This design was run with modified .lib files in place of the original ASAP7 PDK's. Gate delays, capacitances and power were changed (see the excerpt below), so these are not the results of the original ASAP7. The PDK's .lef, .gds and wire RC files are unchanged.

## src/rtl/ask_fsk_rx_if.sv

```systemverilog
// Link between the PWM line driver and the ASK/FSK receiver: two raw PWM lines in, decoded symbol out.
// Latency: none, this file only bundles wires.
// Backpressure: none, the receiver outputs are pulses and levels with no ready path.
interface ask_fsk_rx_if;
    logic       in_red;
    logic       in_green;
    logic [1:0] pair;
    logic       pair_valid;
    logic       carrier_ok;
    logic       amb_err;

    // Transmitter / line side: drives the PWM lines and observes the decoded result
    modport master (
        output in_red,
        output in_green,
        input  pair,
        input  pair_valid,
        input  carrier_ok,
        input  amb_err
    );

    // Receiver side
    modport slave (
        input  in_red,
        input  in_green,
        output pair,
        output pair_valid,
        output carrier_ok,
        output amb_err
    );
endinterface

```

## src/rtl/ask_fsk_rx.sv

```systemverilog
// Two-line PWM duty-cycle receiver: measures per-window high counts, decodes a 2-bit symbol, tracks carrier lock.
// Latency: pair/pair_valid update the cycle after a window's last cycle (<= WIN_LEN+3 cycles from a line edge).
// Backpressure: none; pair_valid is a one-cycle pulse. Optional ASK_FSK_RX_AMBIG_EN suppresses ambiguous windows and flags amb_err.
module ask_fsk_rx #(
    parameter int WIN_LEN = 32,
    parameter int LO_MAX  = 3,
    parameter int HI_MIN  = 28
) (
    input  logic         clk,
    input  logic         rst_n,
    ask_fsk_rx_if.slave  bus
);

    localparam int CW = $clog2(WIN_LEN + 1);
    localparam int WW = (WIN_LEN > 1) ? $clog2(WIN_LEN) : 1;

    localparam logic [WW-1:0] WIN_LAST = WW'(WIN_LEN - 1);
    localparam logic [CW-1:0] LO_MAX_C = CW'(LO_MAX);
    localparam logic [CW-1:0] HI_MIN_C = CW'(HI_MIN);

    typedef enum logic [1:0] {
        NO_CARRIER = 2'd0,
        ACQUIRE    = 2'd1,
        LOCKED     = 2'd2
    } state_t;

    logic [1:0]    red_sync;
    logic [1:0]    grn_sync;
    logic          red_s;
    logic          grn_s;
    logic [WW-1:0] win_cnt;
    logic          win_last;
    logic [CW-1:0] cnt_r;
    logic [CW-1:0] cnt_g;
    logic [CW-1:0] tot_r;
    logic [CW-1:0] tot_g;
    logic          r_none;
    logic          g_none;
    logic          r_hi;
    logic          g_hi;
    logic          r_amb;
    logic          g_amb;
    logic          any_none;
    logic          ambig_blk;
    logic [1:0]    dec_pair;

    state_t        state;
    logic          acq_cnt;
    logic [1:0]    pair_q;
    logic          pair_valid_q;
    logic          carrier_ok_q;
    logic          amb_err_q;

    assign red_s    = red_sync[1];
    assign grn_s    = grn_sync[1];
    assign win_last = (win_cnt == WIN_LAST);

    // Two-flop synchronisers for the asynchronous PWM lines
    always_ff @(posedge clk or negedge rst_n) begin
        if (!rst_n) begin
            red_sync <= 2'b00;
            grn_sync <= 2'b00;
        end else begin
            red_sync <= {red_sync[0], bus.in_red};
            grn_sync <= {grn_sync[0], bus.in_green};
        end
    end

    // Free-running window position; high counters restart at the wrap, seeded with that cycle's sample
    always_ff @(posedge clk or negedge rst_n) begin
        if (!rst_n) begin
            win_cnt <= '0;
            cnt_r   <= '0;
            cnt_g   <= '0;
        end else begin
            win_cnt <= win_last ? '0 : win_cnt + 1'b1;
            if (win_cnt == '0) begin
                cnt_r <= CW'(red_s);
                cnt_g <= CW'(grn_s);
            end else begin
                cnt_r <= cnt_r + CW'(red_s);
                cnt_g <= cnt_g + CW'(grn_s);
            end
        end
    end

    // The last cycle's sample is not in the register yet, so fold it in combinationally
    assign tot_r    = cnt_r + CW'(red_s);
    assign tot_g    = cnt_g + CW'(grn_s);
    assign r_none   = (tot_r == '0);
    assign g_none   = (tot_g == '0);
    assign r_hi     = (tot_r >= HI_MIN_C);
    assign g_hi     = (tot_g >= HI_MIN_C);
    assign r_amb    = (tot_r > LO_MAX_C) && !r_hi;
    assign g_amb    = (tot_g > LO_MAX_C) && !g_hi;
    assign any_none = r_none | g_none;

    // Green HIGH repeats the red bit, anything else inverts it
    assign dec_pair = {(g_hi ? r_hi : !r_hi), r_hi};

`ifdef ASK_FSK_RX_AMBIG_EN
    assign ambig_blk = r_amb | g_amb;
`else
    // Ambiguous windows decode like any non-HIGH window
    logic unused_amb;
    assign unused_amb = r_amb | g_amb;
    assign ambig_blk  = 1'b0;
`endif

    // Carrier FSM and registered outputs, evaluated once per window end
    always_ff @(posedge clk or negedge rst_n) begin
        if (!rst_n) begin
            state        <= NO_CARRIER;
            acq_cnt      <= 1'b0;
            pair_q       <= 2'b00;
            pair_valid_q <= 1'b0;
            carrier_ok_q <= 1'b0;
            amb_err_q    <= 1'b0;
        end else begin
            pair_valid_q <= 1'b0;
            amb_err_q    <= 1'b0;
            if (win_last) begin
                case (state)
                    NO_CARRIER: begin
                        if (!any_none) begin
                            state   <= ACQUIRE;
                            acq_cnt <= 1'b0;
                        end
                    end
                    ACQUIRE: begin
                        if (any_none) begin
                            state <= NO_CARRIER;
                        end else if (acq_cnt) begin
                            state        <= LOCKED;
                            carrier_ok_q <= 1'b1;
                        end else begin
                            acq_cnt <= 1'b1;
                        end
                    end
                    LOCKED: begin
                        if (any_none) begin
                            state        <= NO_CARRIER;
                            carrier_ok_q <= 1'b0;
                        end else if (ambig_blk) begin
                            amb_err_q <= 1'b1;
                        end else begin
                            pair_q       <= dec_pair;
                            pair_valid_q <= 1'b1;
                        end
                    end
                    default: begin
                        state        <= NO_CARRIER;
                        carrier_ok_q <= 1'b0;
                    end
                endcase
            end
        end
    end

    assign bus.pair       = pair_q;
    assign bus.pair_valid = pair_valid_q;
    assign bus.carrier_ok = carrier_ok_q;
    assign bus.amb_err    = amb_err_q;

endmodule

```

## src/flat_wrapper.sv

```systemverilog
// flat-port wrapper written by rule: the top's interface ports become plain ports
module ask_fsk_rx_flat 
#(
    parameter int WIN_LEN = 32,
    parameter int LO_MAX  = 3,
    parameter int HI_MIN  = 28
)
  (clk, rst_n, bus_in_red, bus_in_green, bus_pair, bus_pair_valid, bus_carrier_ok, bus_amb_err);
  ask_fsk_rx_if bus_i ();
  input  logic clk;
  input  logic rst_n;
  input wire logic [$bits(bus_i.in_red)-1:0] bus_in_red;
  input wire logic [$bits(bus_i.in_green)-1:0] bus_in_green;
  output wire logic [$bits(bus_i.pair)-1:0] bus_pair;
  output wire logic [$bits(bus_i.pair_valid)-1:0] bus_pair_valid;
  output wire logic [$bits(bus_i.carrier_ok)-1:0] bus_carrier_ok;
  output wire logic [$bits(bus_i.amb_err)-1:0] bus_amb_err;
  assign bus_i.in_red = bus_in_red;
  assign bus_i.in_green = bus_in_green;
  assign bus_pair = bus_i.pair;
  assign bus_pair_valid = bus_i.pair_valid;
  assign bus_carrier_ok = bus_i.carrier_ok;
  assign bus_amb_err = bus_i.amb_err;
  ask_fsk_rx #(.WIN_LEN(WIN_LEN), .LO_MAX(LO_MAX), .HI_MIN(HI_MIN)) u_core (.clk(clk), .rst_n(rst_n), .bus(bus_i));
endmodule
```

## config.mk

```make
export PLATFORM = asap7
export DESIGN_NAME = ask_fsk_rx_flat
export DESIGN_NICKNAME = d
export VERILOG_FILES = /design/src/rtl/ask_fsk_rx_if.sv /design/src/rtl/ask_fsk_rx.sv /design/src/flat_wrapper.sv
export SDC_FILE = /design/constraint.sdc
export NUM_CORES = 1
export LEC_CHECK = 0
export ABC_AREA = 1
export BUFFER_PORTS_ARGS = -buffer_cell BUFx4_ASAP7_75t_R
export CORE_MARGIN = 1
export CORE_UTILIZATION = 55
export CORNER = WC
export DETAILED_ROUTE_END_ITERATION = 12
export GPL_TIMING_DRIVEN = 0
export PLACE_DENSITY_LB_ADDON = 0.08
export SETUP_SLACK_MARGIN = 15.0
export SYNTH_ARGS = -nofsm -noshare
export SYNTH_HDL_FRONTEND = slang
export SYNTH_SLANG_ARGS = --single-unit
export WC_NLDM_LIB_FILES = /design/modified/asap7sc7p5t_AO_RVT_SS_nldm_211120.lib /design/modified/asap7sc7p5t_INVBUF_RVT_SS_nldm_220122.lib /design/modified/asap7sc7p5t_OA_RVT_SS_nldm_211120.lib /design/modified/asap7sc7p5t_SIMPLE_RVT_SS_nldm_211120.lib /design/modified/asap7sc7p5t_SEQ_RVT_SS_nldm_220123.lib
```

## constraint.sdc

```tcl
# times in ps, capacitances in fF
create_clock -name clk -period 540 [get_ports clk]
set_input_delay 108 -clock clk [delete_from_list [all_inputs] [get_ports clk]]
set_output_delay 108 -clock clk [all_outputs]
set_load 5 [all_outputs]
```

## asap7_excerpts/config.mk

```make
# Excerpt of asap7/config.mk
# A value set with ?= is a default, which the design's own settings replace.
export DONT_USE_CELLS          = *x1p*_ASAP7* *xp*_ASAP7*
export DONT_USE_CELLS          += SDF* ICG*
export IO_PLACER_H             ?= M4
export IO_PLACER_V             ?= M5
export MIN_ROUTING_LAYER       ?= M2
export MIN_CLK_ROUTING_LAYER   ?= M4
export MAX_ROUTING_LAYER       ?= M7
```

## asap7_excerpts/tech.lef

```lef
# Excerpt of asap7/lef/asap7_tech_1x_201209.lef
LAYER M1
  TYPE ROUTING ;
  DIRECTION VERTICAL ;
  PITCH 0.036 ;
  WIDTH 0.018 ;
END M1
LAYER M2
  TYPE ROUTING ;
  DIRECTION HORIZONTAL ;
  WIDTH 0.018 ;
  PITCH 0.045 0.036 ;
END M2
LAYER M3
  TYPE ROUTING ;
  DIRECTION VERTICAL ;
  PITCH 0.036 ;
  WIDTH 0.018 ;
END M3
LAYER M4
  TYPE ROUTING ;
  DIRECTION HORIZONTAL ;
  PITCH 0.048 ;
  WIDTH 0.024 ;
END M4
LAYER M5
  TYPE ROUTING ;
  DIRECTION VERTICAL ;
  PITCH 0.048 ;
  WIDTH 0.024 ;
END M5
LAYER M6
  TYPE ROUTING ;
  DIRECTION HORIZONTAL ;
  PITCH 0.064 ;
  WIDTH 0.032 ;
END M6
LAYER M7
  TYPE ROUTING ;
  DIRECTION VERTICAL ;
  PITCH 0.064 ;
  WIDTH 0.032 ;
  TYPE ROUTING ;
  DIRECTION VERTICAL ;
END M7
# Excerpt of asap7/lef/asap7sc7p5t_28_R_1x_220121a.lef
SITE asap7sc7p5t
  CLASS CORE ;
  SIZE 0.054 BY 0.270 ;
END asap7sc7p5t
```

## asap7_excerpts/setRC.tcl

```tcl
# Excerpt of asap7/setRC.tcl
# Resistance in kohm and capacitance in fF, per um of wire. Final timing uses extracted values instead.
set_layer_rc -layer M2 -resistance 4.62311E-02 -capacitance 1.84542E-01
set_layer_rc -layer M3 -resistance 3.63251E-02 -capacitance 1.53955E-01
set_layer_rc -layer M4 -resistance 2.03083E-02 -capacitance 1.89434E-01
set_layer_rc -layer M5 -resistance 1.93005E-02 -capacitance 1.71593E-01
set_layer_rc -layer M6 -resistance 1.18619E-02 -capacitance 1.76146E-01
set_layer_rc -layer M7 -resistance 1.25311E-02 -capacitance 1.47030E-01
set_wire_rc -signal -resistance 3.23151E-02 -capacitance 1.73323E-01
set_wire_rc -clock -resistance 5.13971E-02 -capacitance 1.44549E-01
```

## asap7_excerpts/modified/cells.lib

```liberty
/* modified .lib (not the original values) */
/* An excerpt, not the whole library; the values are the modified ones that the flow read. It holds,
   for a selection of cell families, the type with the most total area after synthesis of run 1.
   Some cells of the worst setup path after synthesis of run 1 are included. Delay tables are given
   for some arcs of that path, cut to the rows and columns near its slews and loads. Further tables
   are examples, with their first few index points only. All files have the units and conditions of
   the first. Everything else is left out. */
/* /design/modified/asap7sc7p5t_AO_RVT_SS_nldm_211120.lib (modified) */
library (asap7sc7p5t_AO_RVT_SS_nldm_211120) {
  delay_model : table_lookup;
  capacitive_load_unit (1,ff);
  leakage_power_unit : "1pW";
  time_unit : "1ps";
  voltage_unit : "1V";
  nom_voltage : 0.63;
  lu_table_template (delay_template_7x7_x1) {
    variable_1 : input_net_transition;
    variable_2 : total_output_net_capacitance;
  }
  cell (AOI21x1_ASAP7_75t_R) {
    area : 0.11664;
    leakage_power () {
      value : 3291.96;
    }
    pin (Y) {
      direction : output;
      function : "(!A1 * !B) + (!A2 * !B)";
      timing () {
        related_pin : "A1";
        timing_sense : negative_unate;
        timing_type : combinational;
        cell_rise (delay_template_7x7_x1) {
          index_1 ("5, 10");
          index_2 ("0.36, 0.72");
          values ( \
            "15.5374, 18.7085", \
            "17.0711, 20.2653" \
          );
        }
      }
    }
    pin (A1) {
      direction : input;
      capacitance : 1.07063;
    }
    pin (A2) {
      direction : input;
      capacitance : 0.920766;
    }
    pin (B) {
      direction : input;
      capacitance : 1.109;
    }
  }
}
/* /design/modified/asap7sc7p5t_INVBUF_RVT_SS_nldm_220122.lib (modified) */
library (asap7sc7p5t_INVBUF_RVT_SS_nldm_211120) {
  lu_table_template (delay_template_7x7_x1) {
    variable_1 : input_net_transition;
    variable_2 : total_output_net_capacitance;
  }
  cell (BUFx3_ASAP7_75t_R) {
    area : 0.08748;
    leakage_power () {
      value : 4922.2;
    }
    pin (Y) {
      direction : output;
      function : "A";
      timing () {
        related_pin : "A";
        timing_sense : positive_unate;
        timing_type : combinational;
        cell_rise (delay_template_7x7_x1) {
          index_1 ("5, 10");
          index_2 ("1.44, 2.88");
          values ( \
            "19.4511, 22.8486", \
            "21.0463, 24.4293" \
          );
        }
      }
    }
    pin (A) {
      direction : input;
      capacitance : 0.458411;
    }
  }
  cell (INVx1_ASAP7_75t_R) {
    area : 0.04374;
    leakage_power () {
      value : 1449.67;
    }
    pin (Y) {
      direction : output;
      function : "!A";
      timing () {
        related_pin : "A";
        timing_sense : negative_unate;
        timing_type : combinational;
        cell_rise (delay_template_7x7_x1) {
          index_1 ("5, 10");
          index_2 ("0.72, 1.44, 2.88");
          values ( \
            "6.55778, 9.65138, 15.7599", \
            "7.72563, 10.8406, 16.9561" \
          );
        }
      }
    }
    pin (A) {
      direction : input;
      capacitance : 0.630855;
    }
  }
}
/* /design/modified/asap7sc7p5t_OA_RVT_SS_nldm_211120.lib (modified) */
library (asap7sc7p5t_OA_RVT_SS_nldm_211120) {
  lu_table_template (delay_template_7x7_x1) {
    variable_1 : input_net_transition;
    variable_2 : total_output_net_capacitance;
  }
  cell (OAI21x1_ASAP7_75t_R) {
    area : 0.11664;
    leakage_power () {
      value : 4410.28;
    }
    pin (Y) {
      direction : output;
      function : "(!A1 * !A2) + (!B)";
      timing () {
        related_pin : "A1";
        timing_sense : negative_unate;
        timing_type : combinational;
        cell_rise (delay_template_7x7_x1) {
          index_1 ("5, 10");
          index_2 ("0.72, 1.44");
          values ( \
            "17.9834, 23.5481", \
            "19.6623, 25.2005" \
          );
        }
      }
    }
    pin (A1) {
      direction : input;
      capacitance : 1.23389;
    }
    pin (A2) {
      direction : input;
      capacitance : 1.04924;
    }
    pin (B) {
      direction : input;
      capacitance : 1.40107;
    }
  }
}
/* /design/modified/asap7sc7p5t_SIMPLE_RVT_SS_nldm_211120.lib (modified) */
library (asap7sc7p5t_SIMPLE_RVT_SS_nldm_211120) {
  lu_table_template (delay_template_7x7_x1) {
    variable_1 : input_net_transition;
    variable_2 : total_output_net_capacitance;
  }
  power_lut_template (power_template_7x7_x1) {
    variable_1 : input_transition_time;
    variable_2 : total_output_net_capacitance;
  }
  cell (AND3x1_ASAP7_75t_R) {
    area : 0.08748;
    leakage_power () {
      value : 2729.12;
    }
    pin (Y) {
      direction : output;
      function : "(A * B * C)";
    }
    pin (A) {
      direction : input;
      capacitance : 0.477341;
    }
    pin (B) {
      direction : input;
      capacitance : 0.444686;
    }
    pin (C) {
      direction : input;
      capacitance : 0.443998;
    }
  }
  cell (AND3x4_ASAP7_75t_R) {
    area : 0.20412;
    pin (Y) {
      direction : output;
      function : "(A * B * C)";
      timing () {
        related_pin : "B";
        timing_sense : positive_unate;
        timing_type : combinational;
        cell_rise (delay_template_7x7_x1) {
          index_1 ("20, 40");
          index_2 ("2.88, 5.76");
          values ( \
            "29.0088, 33.4041", \
            "32.4614, 36.8397" \
          );
        }
      }
    }
    pin (A) {
      direction : input;
      capacitance : 0.808796;
    }
    pin (B) {
      direction : input;
      capacitance : 0.772247;
    }
    pin (C) {
      direction : input;
      capacitance : 0.799966;
    }
  }
  cell (NAND2x1_ASAP7_75t_R) {
    area : 0.08748;
    leakage_power () {
      value : 2070.4;
    }
    pin (Y) {
      direction : output;
      function : "(!A) + (!B)";
      timing () {
        related_pin : "B";
        timing_sense : negative_unate;
        timing_type : combinational;
        cell_fall (delay_template_7x7_x1) {
          index_1 ("5, 10, 20, 40, 80");
          index_2 ("0.72, 1.44, 2.88");
          values ( \
            "6.87689, 9.3442, 14.2407", \
            "8.12888, 10.5759, 15.4062", \
            "10.3757, 13.1641, 17.9913", \
            "13.3929, 17.2219, 23.2498", \
            "17.1439, 22.3964, 30.7316" \
          );
        }
      }
      internal_power () {
        related_pin : "B";
        rise_power (power_template_7x7_x1) {
          index_1 ("5, 10, 20");
          index_2 ("0.72, 1.44, 2.88");
          values ( \
            "0.0959971, 0.0989997, 0.101184", \
            "0.0920545, 0.0958142, 0.0984182", \
            "0.0889929, 0.091021, 0.0948172" \
          );
        }
      }
    }
    pin (A) {
      direction : input;
      capacitance : 0.813911;
    }
    pin (B) {
      direction : input;
      capacitance : 0.813511;
    }
  }
  cell (NAND2x2_ASAP7_75t_R) {
    area : 0.1458;
    pin (Y) {
      direction : output;
      function : "(!A) + (!B)";
      timing () {
        related_pin : "A";
        timing_sense : negative_unate;
        timing_type : combinational;
        cell_rise (delay_template_7x7_x1) {
          index_1 ("5, 10, 20");
          index_2 ("2.88, 5.76");
          values ( \
            "15.003, 22.1371", \
            "16.2721, 23.4338", \
            "18.957, 26.0963" \
          );
        }
      }
    }
    pin (A) {
      direction : input;
      capacitance : 1.57627;
    }
    pin (B) {
      direction : input;
      capacitance : 1.68164;
    }
  }
  cell (NOR2x1_ASAP7_75t_R) {
    area : 0.08748;
    leakage_power () {
      value : 2421.03;
    }
    pin (Y) {
      direction : output;
      function : "(!A * !B)";
      internal_power () {
        related_pin : "B";
        rise_power (power_template_7x7_x1) {
          index_1 ("5, 10");
          index_2 ("0.72, 1.44");
          values ( \
            "0.0984847, 0.099918", \
            "0.0958441, 0.0975634" \
          );
        }
      }
    }
    pin (A) {
      direction : input;
      capacitance : 0.752164;
    }
    pin (B) {
      direction : input;
      capacitance : 0.764523;
    }
  }
  cell (NOR2x2_ASAP7_75t_R) {
    area : 0.1458;
    pin (Y) {
      direction : output;
      function : "(!A * !B)";
      timing () {
        related_pin : "B";
        timing_sense : negative_unate;
        timing_type : combinational;
        cell_rise (delay_template_7x7_x1) {
          index_1 ("10, 20");
          index_2 ("1.44, 2.88");
          values ( \
            "11.5698, 15.6112", \
            "14.0096, 18.0435" \
          );
        }
      }
    }
    pin (A) {
      direction : input;
      capacitance : 1.4481;
    }
    pin (B) {
      direction : input;
      capacitance : 1.54178;
    }
  }
  cell (OR3x1_ASAP7_75t_R) {
    area : 0.08748;
    leakage_power () {
      value : 1682.44;
    }
    pin (Y) {
      direction : output;
      function : "(A) + (B) + (C)";
      timing () {
        related_pin : "A";
        timing_sense : positive_unate;
        timing_type : combinational;
        cell_rise (delay_template_7x7_x1) {
          index_1 ("5, 10, 20");
          index_2 ("0.72, 1.44, 2.88");
          values ( \
            "18.8658, 23.6451, 32.8034", \
            "20.5761, 25.379, 34.5804", \
            "23.9869, 28.7643, 37.8611" \
          );
        }
      }
    }
    pin (A) {
      direction : input;
      capacitance : 0.483278;
    }
    pin (B) {
      direction : input;
      capacitance : 0.449595;
    }
    pin (C) {
      direction : input;
      capacitance : 0.450053;
    }
  }
  cell (TIEHIx1_ASAP7_75t_R) {
    area : 0.04374;
    leakage_power () {
      value : 2.97929;
    }
    pin (H) {
      direction : output;
      function : "1";
    }
  }
  cell (XOR2x2_ASAP7_75t_R) {
    area : 0.16038;
    leakage_power () {
      value : 7965.5;
    }
    pin (Y) {
      direction : output;
      function : "(A * !B) + (!A * B)";
      timing () {
        related_pin : "A";
        timing_sense : positive_unate;
        timing_type : combinational;
        when : "!B";
        cell_rise (delay_template_7x7_x1) {
          index_1 ("5, 10, 20");
          index_2 ("1.44, 2.88");
          values ( \
            "40.4958, 47.9808", \
            "42.2814, 49.7504", \
            "45.3574, 52.8261" \
          );
        }
      }
    }
    pin (A) {
      direction : input;
      capacitance : 0.813365;
    }
    pin (B) {
      direction : input;
      capacitance : 0.86511;
    }
  }
}
/* /design/modified/asap7sc7p5t_SEQ_RVT_SS_nldm_220123.lib (modified) */
library (asap7sc7p5t_SEQ_RVT_SS_nldm_220123) {
  lu_table_template (delay_template_7x7) {
    variable_1 : input_net_transition;
    variable_2 : total_output_net_capacitance;
  }
  power_lut_template (passive_power_template_7x1) {
    variable_1 : input_transition_time;
  }
  cell (DFFASRHQNx1_ASAP7_75t_R) {
    area : 0.37908;
    leakage_power () {
      value : 6086.67;
    }
    pin (QN) {
      direction : output;
      function : "IQN";
      timing () {
        related_pin : "CLK";
        timing_sense : non_unate;
        timing_type : rising_edge;
        cell_fall (delay_template_7x7) {
          index_1 ("5, 10");
          index_2 ("2.88, 5.76, 11.52");
          values ( \
            "132.984, 159.288, 201.101", \
            "135.36, 161.646, 203.505" \
          );
        }
      }
    }
    pin (CLK) {
      direction : input;
      capacitance : 0.338506;
      internal_power () {
        when : "(!D * !RESETN * !SETN * !QN)";
        rise_power (passive_power_template_7x1) {
          index_1 ("5, 10, 20");
          values ( \
            "0.133729, 0.132738, 0.13117" \
          );
        }
      }
    }
    pin (D) {
      direction : input;
      capacitance : 0.411693;
    }
    pin (RESETN) {
      direction : input;
      capacitance : 0.54914;
    }
    pin (SETN) {
      direction : input;
      capacitance : 0.8006;
    }
    ff (IQN,IQNN) {
      clear : "!SETN";
      clocked_on : "CLK";
      next_state : "!D";
      preset : "!RESETN";
    }
  }
}
```

The following results are with the modified .lib, not the original.
Word-level counts from Yosys, hierarchy flattened
Index checks and enable logic that the tools add are counted.
{"block": "totals", "word_cells": 55, "ff_bits": 28}
{"block": "classes", "addsub": 3, "bitwise_logic": 3, "n_eq_ne": 8, "n_mux": 19, "magnitude_cmp": 2, "n_reduce_logical": 10}
{"op": "adder 6 x 1 -> 6 bit", "count": 2}
{"op": "greater-or-equal comparator 6 x 5 -> 1 bit, second input constant", "count": 2}
{"op": "logical NOT 6 bit", "count": 2}
{"op": "two-way mux 6 bit", "count": 2}
{"op": "two-way mux 1 bit", "count": 9}
{"op": "two-way mux 2 bit", "count": 4}
{"op": "AND reduction 4 bit", "count": 2}
{"op": "one-hot mux 2 bit (3 select lines)", "count": 1}
{"op": "adder 5 x 1 -> 5 bit, second input constant", "count": 1}
{"op": "== test 5 bit, second input constant", "count": 1}
{"op": "logical NOT 5 bit", "count": 1}
{"op": "two-way mux 5 bit", "count": 1}
{"op": "AND reduction 5 bit", "count": 1}
{"op": "!= test 2 x 1 -> 1 bit, second input constant", "count": 2}
{"op": "!= test 2 bit, second input constant", "count": 2}
{"op": "!= test 3 x 1 -> 1 bit, second input constant", "count": 1}
{"op": "one-hot mux 1 bit (3 select lines)", "count": 1}
{"op": "AND reduction 3 bit", "count": 1}
{"op": "== test 2 x 1 -> 1 bit, second input constant", "count": 1}
{"op": "== test 2 bit, second input constant", "count": 1}
{"op": "logical NOT 2 bit", "count": 1}
{"op": "NOT 1 bit", "count": 2}
{"op": "one-hot mux 1 bit (2 select lines)", "count": 1}
{"op": "nonzero test 2 bit", "count": 1}
{"op": "2 further kinds", "count": 2}

Depth between registers and ports, before layout
Gate-level depths: netlist of run 1.
{"block": "depth", "word_depth": 6, "ltp_mapped": 12, "depth_no_buf": 12}

Least setup slack after synthesis of run 1
OpenSTA, ideal clock, no wires.
{"block": "synth_timing", "path_kind": "register to register", "from": "reg u_core.red_sync[1]", "to": "reg u_core.state[0]", "period_less_slack_ps": 400.4, "setup_slack_ps": 139.6, "t_arrival_ps": 358.3, "n_path_buf": 0, "stages_incl_launch_ff": 12, "path_cell_list": "DFFASRHQNx1 > NOR2x2 > NAND2x2 > NAND2x1 > NAND2x1 > NAND2x1 > NOR2x2 > NAND2x2 > AND3x4 > NAND2x1 > AND2x2 > NOR2x2"}
{"block": "synth_between", "elab_chain_cells": 5}
{"element": "start, declared", "line_no": "ask_fsk_rx.sv:27", "text": "logic [1:0] red_sync;"}
{"element": "start signal, assigned", "line_no": "ask_fsk_rx.sv:64", "text": "red_sync <= {red_sync[0], bus.in_red};"}
{"element": "adder 6 x 1 -> 6 bit *", "line_no": "ask_fsk_rx.sv:88", "text": "assign tot_r = cnt_r + CW'(red_s);"}
{"element": "logical NOT 6 bit *", "line_no": "ask_fsk_rx.sv:90", "text": "assign r_none = (tot_r == '0);"}
{"element": "OR 1 bit *", "line_no": "ask_fsk_rx.sv:96", "text": "assign any_none = r_none | g_none;"}
{"element": "!= test 3 x 1 -> 1 bit (no source line) (tied with other cells)"}
{"element": "AND reduction 4 bit (no source line) / one-hot mux 2 bit (3 select lines) (equally long branches)"}
{"element": "end signal, assigned", "line_no": "ask_fsk_rx.sv:113", "text": "state <= NO_CARRIER;"}
{"element": "end signal, assigned", "line_no": "ask_fsk_rx.sv:126", "text": "state <= ACQUIRE;"}
{"element": "end signal, assigned", "line_no": "ask_fsk_rx.sv:132", "text": "state <= NO_CARRIER;"}
{"element": "end, declared", "line_no": "ask_fsk_rx.sv:47", "text": "state_t state;"}
Mark *: on every way between the ends. The rest lies on a longest branch, timed or not.
A chain may end at the register's enable or synchronous reset.

Final worst setup path of run 1
{"block": "layout_timing", "from": "reg u_core.red_sync[1]", "to": "reg u_core.pair_q[1] (netlist: u_core.bus.pair[1])"}
{"block": "layout_between", "elab_chain_cells": 5}
{"element": "adder 6 x 1 -> 6 bit *", "line_no": "ask_fsk_rx.sv:88"}
{"element": "branches (longest 4 deep; another with greater-or-equal comparator 6 x 5 -> 1 bit)"}
{"element": "end signal, assigned", "line_no": "ask_fsk_rx.sv:147", "text": "pair_q <= dec_pair;"}
{"element": "end, declared", "line_no": "ask_fsk_rx.sv:49", "text": "logic [1:0] pair_q;"}
Every way passes the cells marked *.

Cells and area after synthesis of run 1, for the excerpt's cell types
{"cell_type": "DFFASRHQNx1", "count": 28, "area_um2": 10.614}
{"cell_type": "NAND2x1", "count": 32, "area_um2": 2.799}
{"cell_type": "NOR2x1", "count": 16, "area_um2": 1.400}
{"cell_type": "NOR2x2", "count": 9, "area_um2": 1.312}
{"cell_type": "NAND2x2", "count": 8, "area_um2": 1.166}
{"cell_type": "AND3x1", "count": 10, "area_um2": 0.875}
{"cell_type": "INVx1", "count": 20, "area_um2": 0.875}
{"cell_type": "XOR2x2", "count": 4, "area_um2": 0.642}
{"cell_type": "OAI21x1", "count": 4, "area_um2": 0.467}
{"cell_type": "AOI21x1", "count": 2, "area_um2": 0.233}
{"cell_type": "AND3x4", "count": 1, "area_um2": 0.204}
{"cell_type": "BUFx3", "count": 1, "area_um2": 0.087}
{"cell_type": "OR3x1", "count": 1, "area_um2": 0.087}
{"cell_type": "TIEHIx1", "count": 1, "area_um2": 0.044}
{"cell_type": "types not in the excerpt (9)", "count": 28, "area_um2": 3.747}
{"cell_type": "all cells", "count": 165, "area_um2": 24.553}

Worst setup path after synthesis of run 1, arc by arc
OpenSTA, ideal clock, no wires.
{"block": "synth_path_start", "path_kind": "register to register", "launch_clock_arrival_ps": 0.0}
{"cell_type": "DFFASRHQNx1", "pins": "CLK to QN", "edge_in_out": "rise to fall", "in_slew_ps": 0.0, "output_load_fF": 4.44, "cell_delay_ps": 144.9, "t_out_ps": 144.9}
{"cell_type": "NOR2x2", "pins": "A to Y", "edge_in_out": "fall to rise", "in_slew_ps": 95.6, "output_load_fF": 5.77, "cell_delay_ps": 40.0, "t_out_ps": 184.9}
{"cell_type": "NAND2x2", "pins": "B to Y", "edge_in_out": "rise to fall", "in_slew_ps": 54.7, "output_load_fF": 1.60, "cell_delay_ps": 15.4, "t_out_ps": 200.3}
{"cell_type": "NAND2x1", "pins": "B to Y", "edge_in_out": "fall to rise", "in_slew_ps": 17.1, "output_load_fF": 1.29, "cell_delay_ps": 15.5, "t_out_ps": 215.7}
{"cell_type": "NAND2x1", "pins": "B to Y", "edge_in_out": "rise to fall", "in_slew_ps": 30.5, "output_load_fF": 1.55, "cell_delay_ps": 15.7, "t_out_ps": 231.4}
{"cell_type": "NAND2x1", "pins": "A to Y", "edge_in_out": "fall to rise", "in_slew_ps": 17.9, "output_load_fF": 1.54, "cell_delay_ps": 19.0, "t_out_ps": 250.5}
{"cell_type": "NOR2x2", "pins": "B to Y", "edge_in_out": "rise to fall", "in_slew_ps": 25.1, "output_load_fF": 1.52, "cell_delay_ps": 14.4, "t_out_ps": 264.9}
{"cell_type": "NAND2x2", "pins": "A to Y", "edge_in_out": "fall to rise", "in_slew_ps": 16.3, "output_load_fF": 4.74, "cell_delay_ps": 22.6, "t_out_ps": 287.5}
{"cell_type": "AND3x4", "pins": "B to Y", "edge_in_out": "rise to rise", "in_slew_ps": 33.7, "output_load_fF": 3.74, "cell_delay_ps": 32.7, "t_out_ps": 320.1}
{"cell_type": "NAND2x1", "pins": "B to Y", "edge_in_out": "rise to fall", "in_slew_ps": 17.1, "output_load_fF": 0.43, "cell_delay_ps": 8.6, "t_out_ps": 328.8}
{"cell_type": "AND2x2", "pins": "B to Y", "edge_in_out": "fall to fall", "in_slew_ps": 9.6, "output_load_fF": 1.54, "cell_delay_ps": 20.3, "t_out_ps": 349.1}
{"cell_type": "NOR2x2", "pins": "B to Y", "edge_in_out": "fall to rise", "in_slew_ps": 12.2, "output_load_fF": 0.41, "cell_delay_ps": 9.2, "t_out_ps": 358.3}
{"block": "synth_path_end", "t_arrival_ps": 358.3, "required_ps": 497.9, "setup_slack_ps": 139.6}

The following results are with the modified .lib, not the original.
==> results by group, run 1 <==
Logic synthesis
  • Average size of a mapped cell: 0.149 um^2
  • Compound-Gate Fraction of Synth Area: around 2.9%
  • Largest family of logic cells by synthesized area: simple AND/OR/NAND/NOR gates
  • XOR/XNOR Fraction of Synth Area: between 4 and 5%
  • Adder-Cell Fraction of Synth Area: 0%
  • #FFs+latches synth: 28
  • Post-Syn Instances: 165
  • Yosys warning count: 1
  • Simple-gate share of the synthesized area: 45.0%
  • Mapped Area: 24.6 um^2
  • Unique masters post-synth: 23
  • Seq/Total Area, Yosys: 43.2%

Place
  • GPL Wtd Cong: 0.485
  • Post-place setup slack: 116 ps
  • DPL Wire Length: roughly 260 um
  • Placed Cells: 247
  • Buffers on Ports: 7

CTS
  • Sink Count: 28
  • Num CTS Buffers: 3
  • Post-CTS Setup Bufs: 0
  • Clk Latency, worst-skew pair: 64 ps
  • Hold-fix buffers, CTS: 0
  • Htree depth: 1
  • Max Buffers Root-to-Sink: 2
  • Clock transition at the registers of the reported paths: ~56 ps
  • Clock tree from TritonCTS: done
  • Root Buffer: BUFx2
  • CTS resizes: 0

Layout
  • N_diodes: 0
  • Layout cell share with drive strength beyond 1: 23.2%
  • Commonest non-fill, non-tap cell in the layout: NAND2x1
  • Nets: approximately 210
  • Most frequent cells in the layout: NAND2x1 (32), DFFASRHQNx1 (28), TIEHIx1 (28)
  • Area delta synth->final: 14.5%
  • Non-Filler Instances: 251

STA
  • Worst-Margin Slew: 119 ps
  • Clock Skews: 6.24 ps
  • Setup violations, final: 0
  • Setup_tns: 0 ps
  • Final Hold Vio Count: 0
  • Final cycle utilization of the critical path: 79.8%
  • Fmax: 2320 MHz
  • RSZ-0062 raised after global routing: false
  • Setup ws final: 109 ps
  • Slew Limit Fails: 0
  • Final Critical Period: 431 ps
  • Slew Limit Headroom: 62.7%

Route
  • Initial drt markers: 20
  • Detailed-router iteration count before antenna repair: 2
  • Routed len/inst: around 1.3 um
  • # DRC: 0
  • Via count: 1329
  • Vias per cell: 5.29
  • ANT nets after route: 0
  • Routed WL: 315 um

Power and ir drop
  • Leakage: 502 nW
  • Power Dens Cells: ~4300 nW/um^2
  • Clk pwr share: 13.1%
  • Net Switching: ~65 uW
  • Internal cell power: 56.5 uW
  • Peak VDD IR: 1.08 mV
  • Switching Share: a little over half
  • Reg power frac: between 30 and 40%
  • Combinational power share: 50.4%

Setup path
  • Reg2reg setup slack: 109 ps
  • CP endpoint kind: flop
  • CP max-delay cell: DFFASRHQNx1
  • Most used cell along the critical path: NOR2x2
  • Cells on worst reg2reg path: 12
  • Critical setup path kind: reg2reg
  • Reg-to-Reg Start: u_core.red_sync[1]$_DFF_PN0_
  • Crit start category: flop
  • Critical path required time: 574 ps
  • Worst r2r dst: u_core.bus.pair[1]$_DFFE_PN0P_
  • CP arrival: 465 ps
  • Worst-path fanout max: 5
  • Worst path max stage delay: roughly 170 ps
  • Cell chain of the critical path: NOR2x2 > NAND2x2 > NAND2x1 > NAND2x1 > NAND2x1 > NOR2x2 > NAND2x2 > NAND3x2 > INVx3 > NAND2x2 > NOR2x2 > NOR2x2

GRT
  • Grt ovf: 0
  • Vias in the first global route: 1347
  • First-pass GRT wire length: 579 um
  • Largest net degree at the start of global routing: 29
  • Gr usage total: under 10%

Status
  • Status: finished, final reports clean

Floorplan
  • Row count: 24
  • Std-Cell Core Area: about 43 um^2
  • Die H: 8.68 um
  • Starting Density: 57.0%
  • Die ar.: between 70 and 80 um^2
  • # IOs: 9
  • Die X: 8.68 um

Hold path
  • Min-Delay Path Class: in2async

Run
  • Max Cap Viol: 0
==> through the flow <==
stage                     cell area, um^2  utilization (%)  hold WS (ps)  power [mW]
after global placement               27.8             64.7          78.7       0.106
final                                28.1             65.3          22.8       0.122
after detailed placement             27.8             64.7          78.9       0.107
after floorplan                      25.7                -          71.8      0.0998
after global routing                 28.1             65.3          21.6       0.129
after CTS                            28.1             65.3          24.1       0.123
==> area by class of cell <==
cell class / count / area, um^2
Fill cell: 228 / 14.9
Clock inverter: 1 / 0.0583
Clock buffer: 3 / 0.219
Timing Repair Buffer: 7 / 0.714
Inverter: 21 / 0.948
Multi-Input combinational cell: 112 / 12.7
Buffer: 2 / 0.160
Tap cell: 48 / 1.40
Tie cell: 29 / 1.27
Sequential cell: 28 / 10.6
==> worst max-delay path: cells and delay by family, from the launching register on <==
kind | cells | cell delay, ps
buffers and inverters | 1 | 11
AND/OR/NAND/NOR | 11 | 222
flip-flops | 1 | 165
==> sequential cells by signal (all words and copies together) (netlist names) <==
register               cells
u_core.cnt_g               6
u_core.cnt_r               6
u_core.win_cnt             5
u_core.bus.pair            2
u_core.grn_sync            2
u_core.red_sync            2
u_core.state               2
u_core.acq_cnt             1
u_core.bus.carrier_ok      1
u_core.bus.pair_valid      1
==> power groups by stage <==
stage	combinational [mW]	clock, mW	sequential [mW]
after floorplan	0.0558	0	0.0441
after global placement	0.0608	0	0.0450
after detailed placement	0.0617	0	0.0454
after CTS	0.0621	0.0165	0.0446
after global routing	0.0659	0.0176	0.0454
final	0.0613	0.0159	0.0444
==> how the worst max path moves through the flow <==
stage	start	end	slack, ps	depth (start not counted)
after floorplan	u_core.red_sync[1]$_DFF_PN0_	u_core.state[0]$_DFFE_PN0P_	140	11
after global placement	u_core.red_sync[1]$_DFF_PN0_	u_core.bus.pair[1]$_DFFE_PN0P_	119	12
after detailed placement	u_core.grn_sync[1]$_DFF_PN0_	u_core.bus.pair[1]$_DFFE_PN0P_	116	12
after CTS	u_core.grn_sync[1]$_DFF_PN0_	u_core.bus.pair[0]$_DFFE_PN0P_	108	12
after global routing	u_core.grn_sync[1]$_DFF_PN0_	u_core.bus.pair[0]$_DFFE_PN0P_	93	12
final	u_core.red_sync[1]$_DFF_PN0_	u_core.bus.pair[1]$_DFFE_PN0P_	109	12
==> cell families after synthesis <==
| family | after synthesis |
|---|---|
| AOI/OAI and AO/OA | 6 |
| xor gates and xnor gates | 6 |
| buffers and inverters | 23 |
| DFF | 28 |
| other | 2 |
| and+or+nand+nor | 100 |
==> per-layer routing <==
metal,wire length (um),GRT usage [%],vias up
M1,-,-,544
M3,169,12.7,49
M5,7,1.70,0
M2,117,12.5,725
M4,21,1.13,11
M7,0,0,-
M6,0,0,0
==> cell usage after synthesis, drive strengths merged <==
cell type	number	area, um^2
AND4	1	0.102
TIELO	1	0.0437
OAI21	4	0.467
OR3	1	0.0875
NOR2	25	2.71
TIEHI	1	0.0437
NAND3	12	2.06
AND2	10	1.05
XNOR2	2	0.350
AOI21	2	0.233
DFFASRHQN	28	10.6
INV	21	0.948
XOR2	4	0.642
NAND2	40	3.97
AND3	11	1.08
BUF	2	0.160
(Power assumes the default switching activity.)
==> inputs of run 2 (changes only) <==
==> constraint.sdc (replaced) <==
# times in ps, capacitances in fF
create_clock -name clk -period 370 [get_ports clk]
set_input_delay 74 -clock clk [delete_from_list [all_inputs] [get_ports clk]]
set_output_delay 74 -clock clk [all_outputs]
set_load 5 [all_outputs]
The following results are with the modified .lib, not the original.
==> results by group, run 2 (same netlist as run 1, synthesis figures left out) <==
Hold path
  • Min-Delay Path Class: in2async

Setup path
  • Reg2reg setup slack: -32 ps
  • Cells on worst reg2reg path: 12
  • WP buf/inv: 1
  • CP arrival: 437 ps
  • Reg-to-Reg Start: u_core.cnt_r[0]$_DFF_PN0_
  • Cell chain of the critical path: BUFx6f > NOR2x2 > NAND2x2 > NAND2x1 > NAND2x1 > NAND2x1 > NOR2x2 > NAND2x2 > AND3x4 > NAND2x1 > AND2x2 > NOR2x2
  • Critical setup path kind: reg2reg
  • CP endpoint kind: flop
  • Worst path max stage delay: 129 ps
  • Worst r2r dst: u_core.state[0]$_DFFE_PN0P_
  • CP max-delay cell: DFFASRHQNx1
  • Crit start category: flop
  • Critical path required time: 404 ps
  • Critical path's top delay family: simple AND/OR/NAND/NOR gates
  • Worst-path fanout max: 5
  • Most used cell along the critical path: NAND2x1

Power and ir drop
  • Power Dens Cells: 6710 nW/um^2
  • Leakage: 597 nW
  • Peak VDD IR: 1.60 mV
  • Power Total: approximately 200 uW

Layout
  • Storage element area: 10.6 um^2
  • Area delta synth->final: 24.9%
  • Fill count: about 210
  • Layout cell share with drive strength beyond 1: between 30 and 40%
  • Nets: 226
  • Largest regs: u_core.cnt_g: 6 flops, u_core.cnt_r: 6 flops, u_core.win_cnt: 5 flops
  • Area occupied by multi-input gates: 12.9 um^2
  • Commonest non-fill, non-tap cell in the layout: NAND2x1
  • N_diodes: 0
  • Fin util: 71.3%
  • Final instance area: around 31 um^2
  • Non-Filler Instances: approximately 270
  • Most frequent cells in the layout: NAND2x1 (31), DFFASRHQNx1 (28), TIEHIx1 (28)

Route
  • Initial drt markers: 6
  • Routed len/inst: approximately 1.3 um
  • Vias per cell: 5.36
  • Via count: 1443
  • M2 Wirelength: 131 um
  • Routed WL: 352 um
  • ANT nets after route: 0
  • Detailed-router iteration count before antenna repair: 2
  • # DRC: 0
  • M4 routed WL: 16 um
  • M3 WL post-DR: 195 um

STA
  • Slew Limit Headroom: 71.5%
  • Final Hold Vio Count: 0
  • Final hold slack: 7.41 ps
  • Clock Skews: 8.67 ps
  • RSZ-0062 raised after global routing: true
  • Slew Limit Fails: 0
  • Final Critical Period: 402 ps
  • Worst-Margin Slew: 91.3 ps
  • Setup ws final: -32.4 ps
  • Final cycle utilization of the critical path: 109%
  • Setup_tns: -171 ps
  • Setup violations, final: 7
  • Fmax: 2490 MHz

GRT
  • Vias in the first global route: ~1400
  • Largest net degree at the start of global routing: 29
  • First-pass GRT wire length: 630 um
  • Gr usage total: 6.36%
  • Grt ovf: 0

Place
  • Post-place setup slack: -56.9 ps
  • DPL Wire Length: 272 um
  • Buffers on Ports: 7
  • GPL Wtd Cong: 0.484
  • DP Area: 27.8 um^2
  • Placed Cells: about 250

Floorplan
  • Die ar.: between 70 and 80 um^2
  • Die H: between 8 and 9 um
  • Row count: 24
  • Starting Density: 57.0%
  • # IOs: 9
  • Die X: 8.68 um
  • Std-Cell Core Area: 43.0 um^2

CTS
  • Sink Count: 28
  • Max Buffers Root-to-Sink: 2
  • Root Buffer: BUFx2
  • Clock transition at the registers of the reported paths: roughly 60 ps
  • Num CTS Buffers: 3
  • Htree depth: 1
  • Clk Latency, worst-skew pair: 67 ps
  • Clock tree from TritonCTS: done

Run
  • Max Cap Viol: 0

Status
  • Status: finished, violations left
  • Failing checks: setup timing
## run 2: changes by cell type in the layout (fill, tap and decap cells not counted)
cell,before,now
BUFx2,4,7
BUFx6f,0,15
INVx1,20,19
INVx3,1,2
NAND2x1,32,31
NAND2x2,8,9
NOR2x1,16,15
NOR2x2,9,10
## run 2: worst max-delay path by stage
stage / start / endpoint / slack (ps) / depth (start not counted)
after CTS: u_core.cnt_r[0]$_DFF_PN0_ / u_core.state[0]$_DFFE_PN0P_ / -31 / 12
after detailed placement: u_core.red_sync[1]$_DFF_PN0_ / u_core.bus.pair[1]$_DFFE_PN0P_ / -57 / 12
final: u_core.cnt_r[0]$_DFF_PN0_ / u_core.state[0]$_DFFE_PN0P_ / -32 / 12
after global routing: u_core.cnt_r[1]$_DFF_PN0_ / u_core.bus.pair[1]$_DFFE_PN0P_ / -44 / 13
after floorplan: u_core.red_sync[1]$_DFF_PN0_ / u_core.state[0]$_DFFE_PN0P_ / -30 / 11
after global placement: u_core.red_sync[1]$_DFF_PN0_ / u_core.bus.pair[1]$_DFFE_PN0P_ / -51 / 12
## run 2: layer usage
metal / track usage (%) / share of wire [%]
M2: 13.5 / 37
M3: 14.1 / 55
M4: 1.24 / 4.5
M5: 1.92 / 2.3
M6: 0 / 0
M7: 0 / 0
## run 2: power breakdown
part,internal [mW],switching [mW]
clock network,0.00574,0.0183
logic,0.0485,0.0737
registers,0.0484,0.0107
## run 2: final cells by class
cell class / count / share of cell area [%]
Sequential cell: 28 / 34.6
Multi-Input combinational cell: 112 / 41.9
Buffer: 2 / 0.523
Timing Repair Buffer: 25 / 10.2
Clock buffer: 3 / 0.713
Clock inverter: 1 / 0.190
Inverter: 21 / 3.18
Tie cell: 29 / 4.13
Tap cell: 48 / 4.56
## run 2: timing repair
| item | 4_1_cts | 5_1_grt |
|---|---|---|
| setup buffers | 14 | 1 |
| setup endpoints to repair | 7 | 7 |
| endpoints found under the hold margin | 30 | 0 |
| resized for setup | 3 | 1 |
| hold buffers | 3 | 0 |
| pin swaps | 9 | 0 |
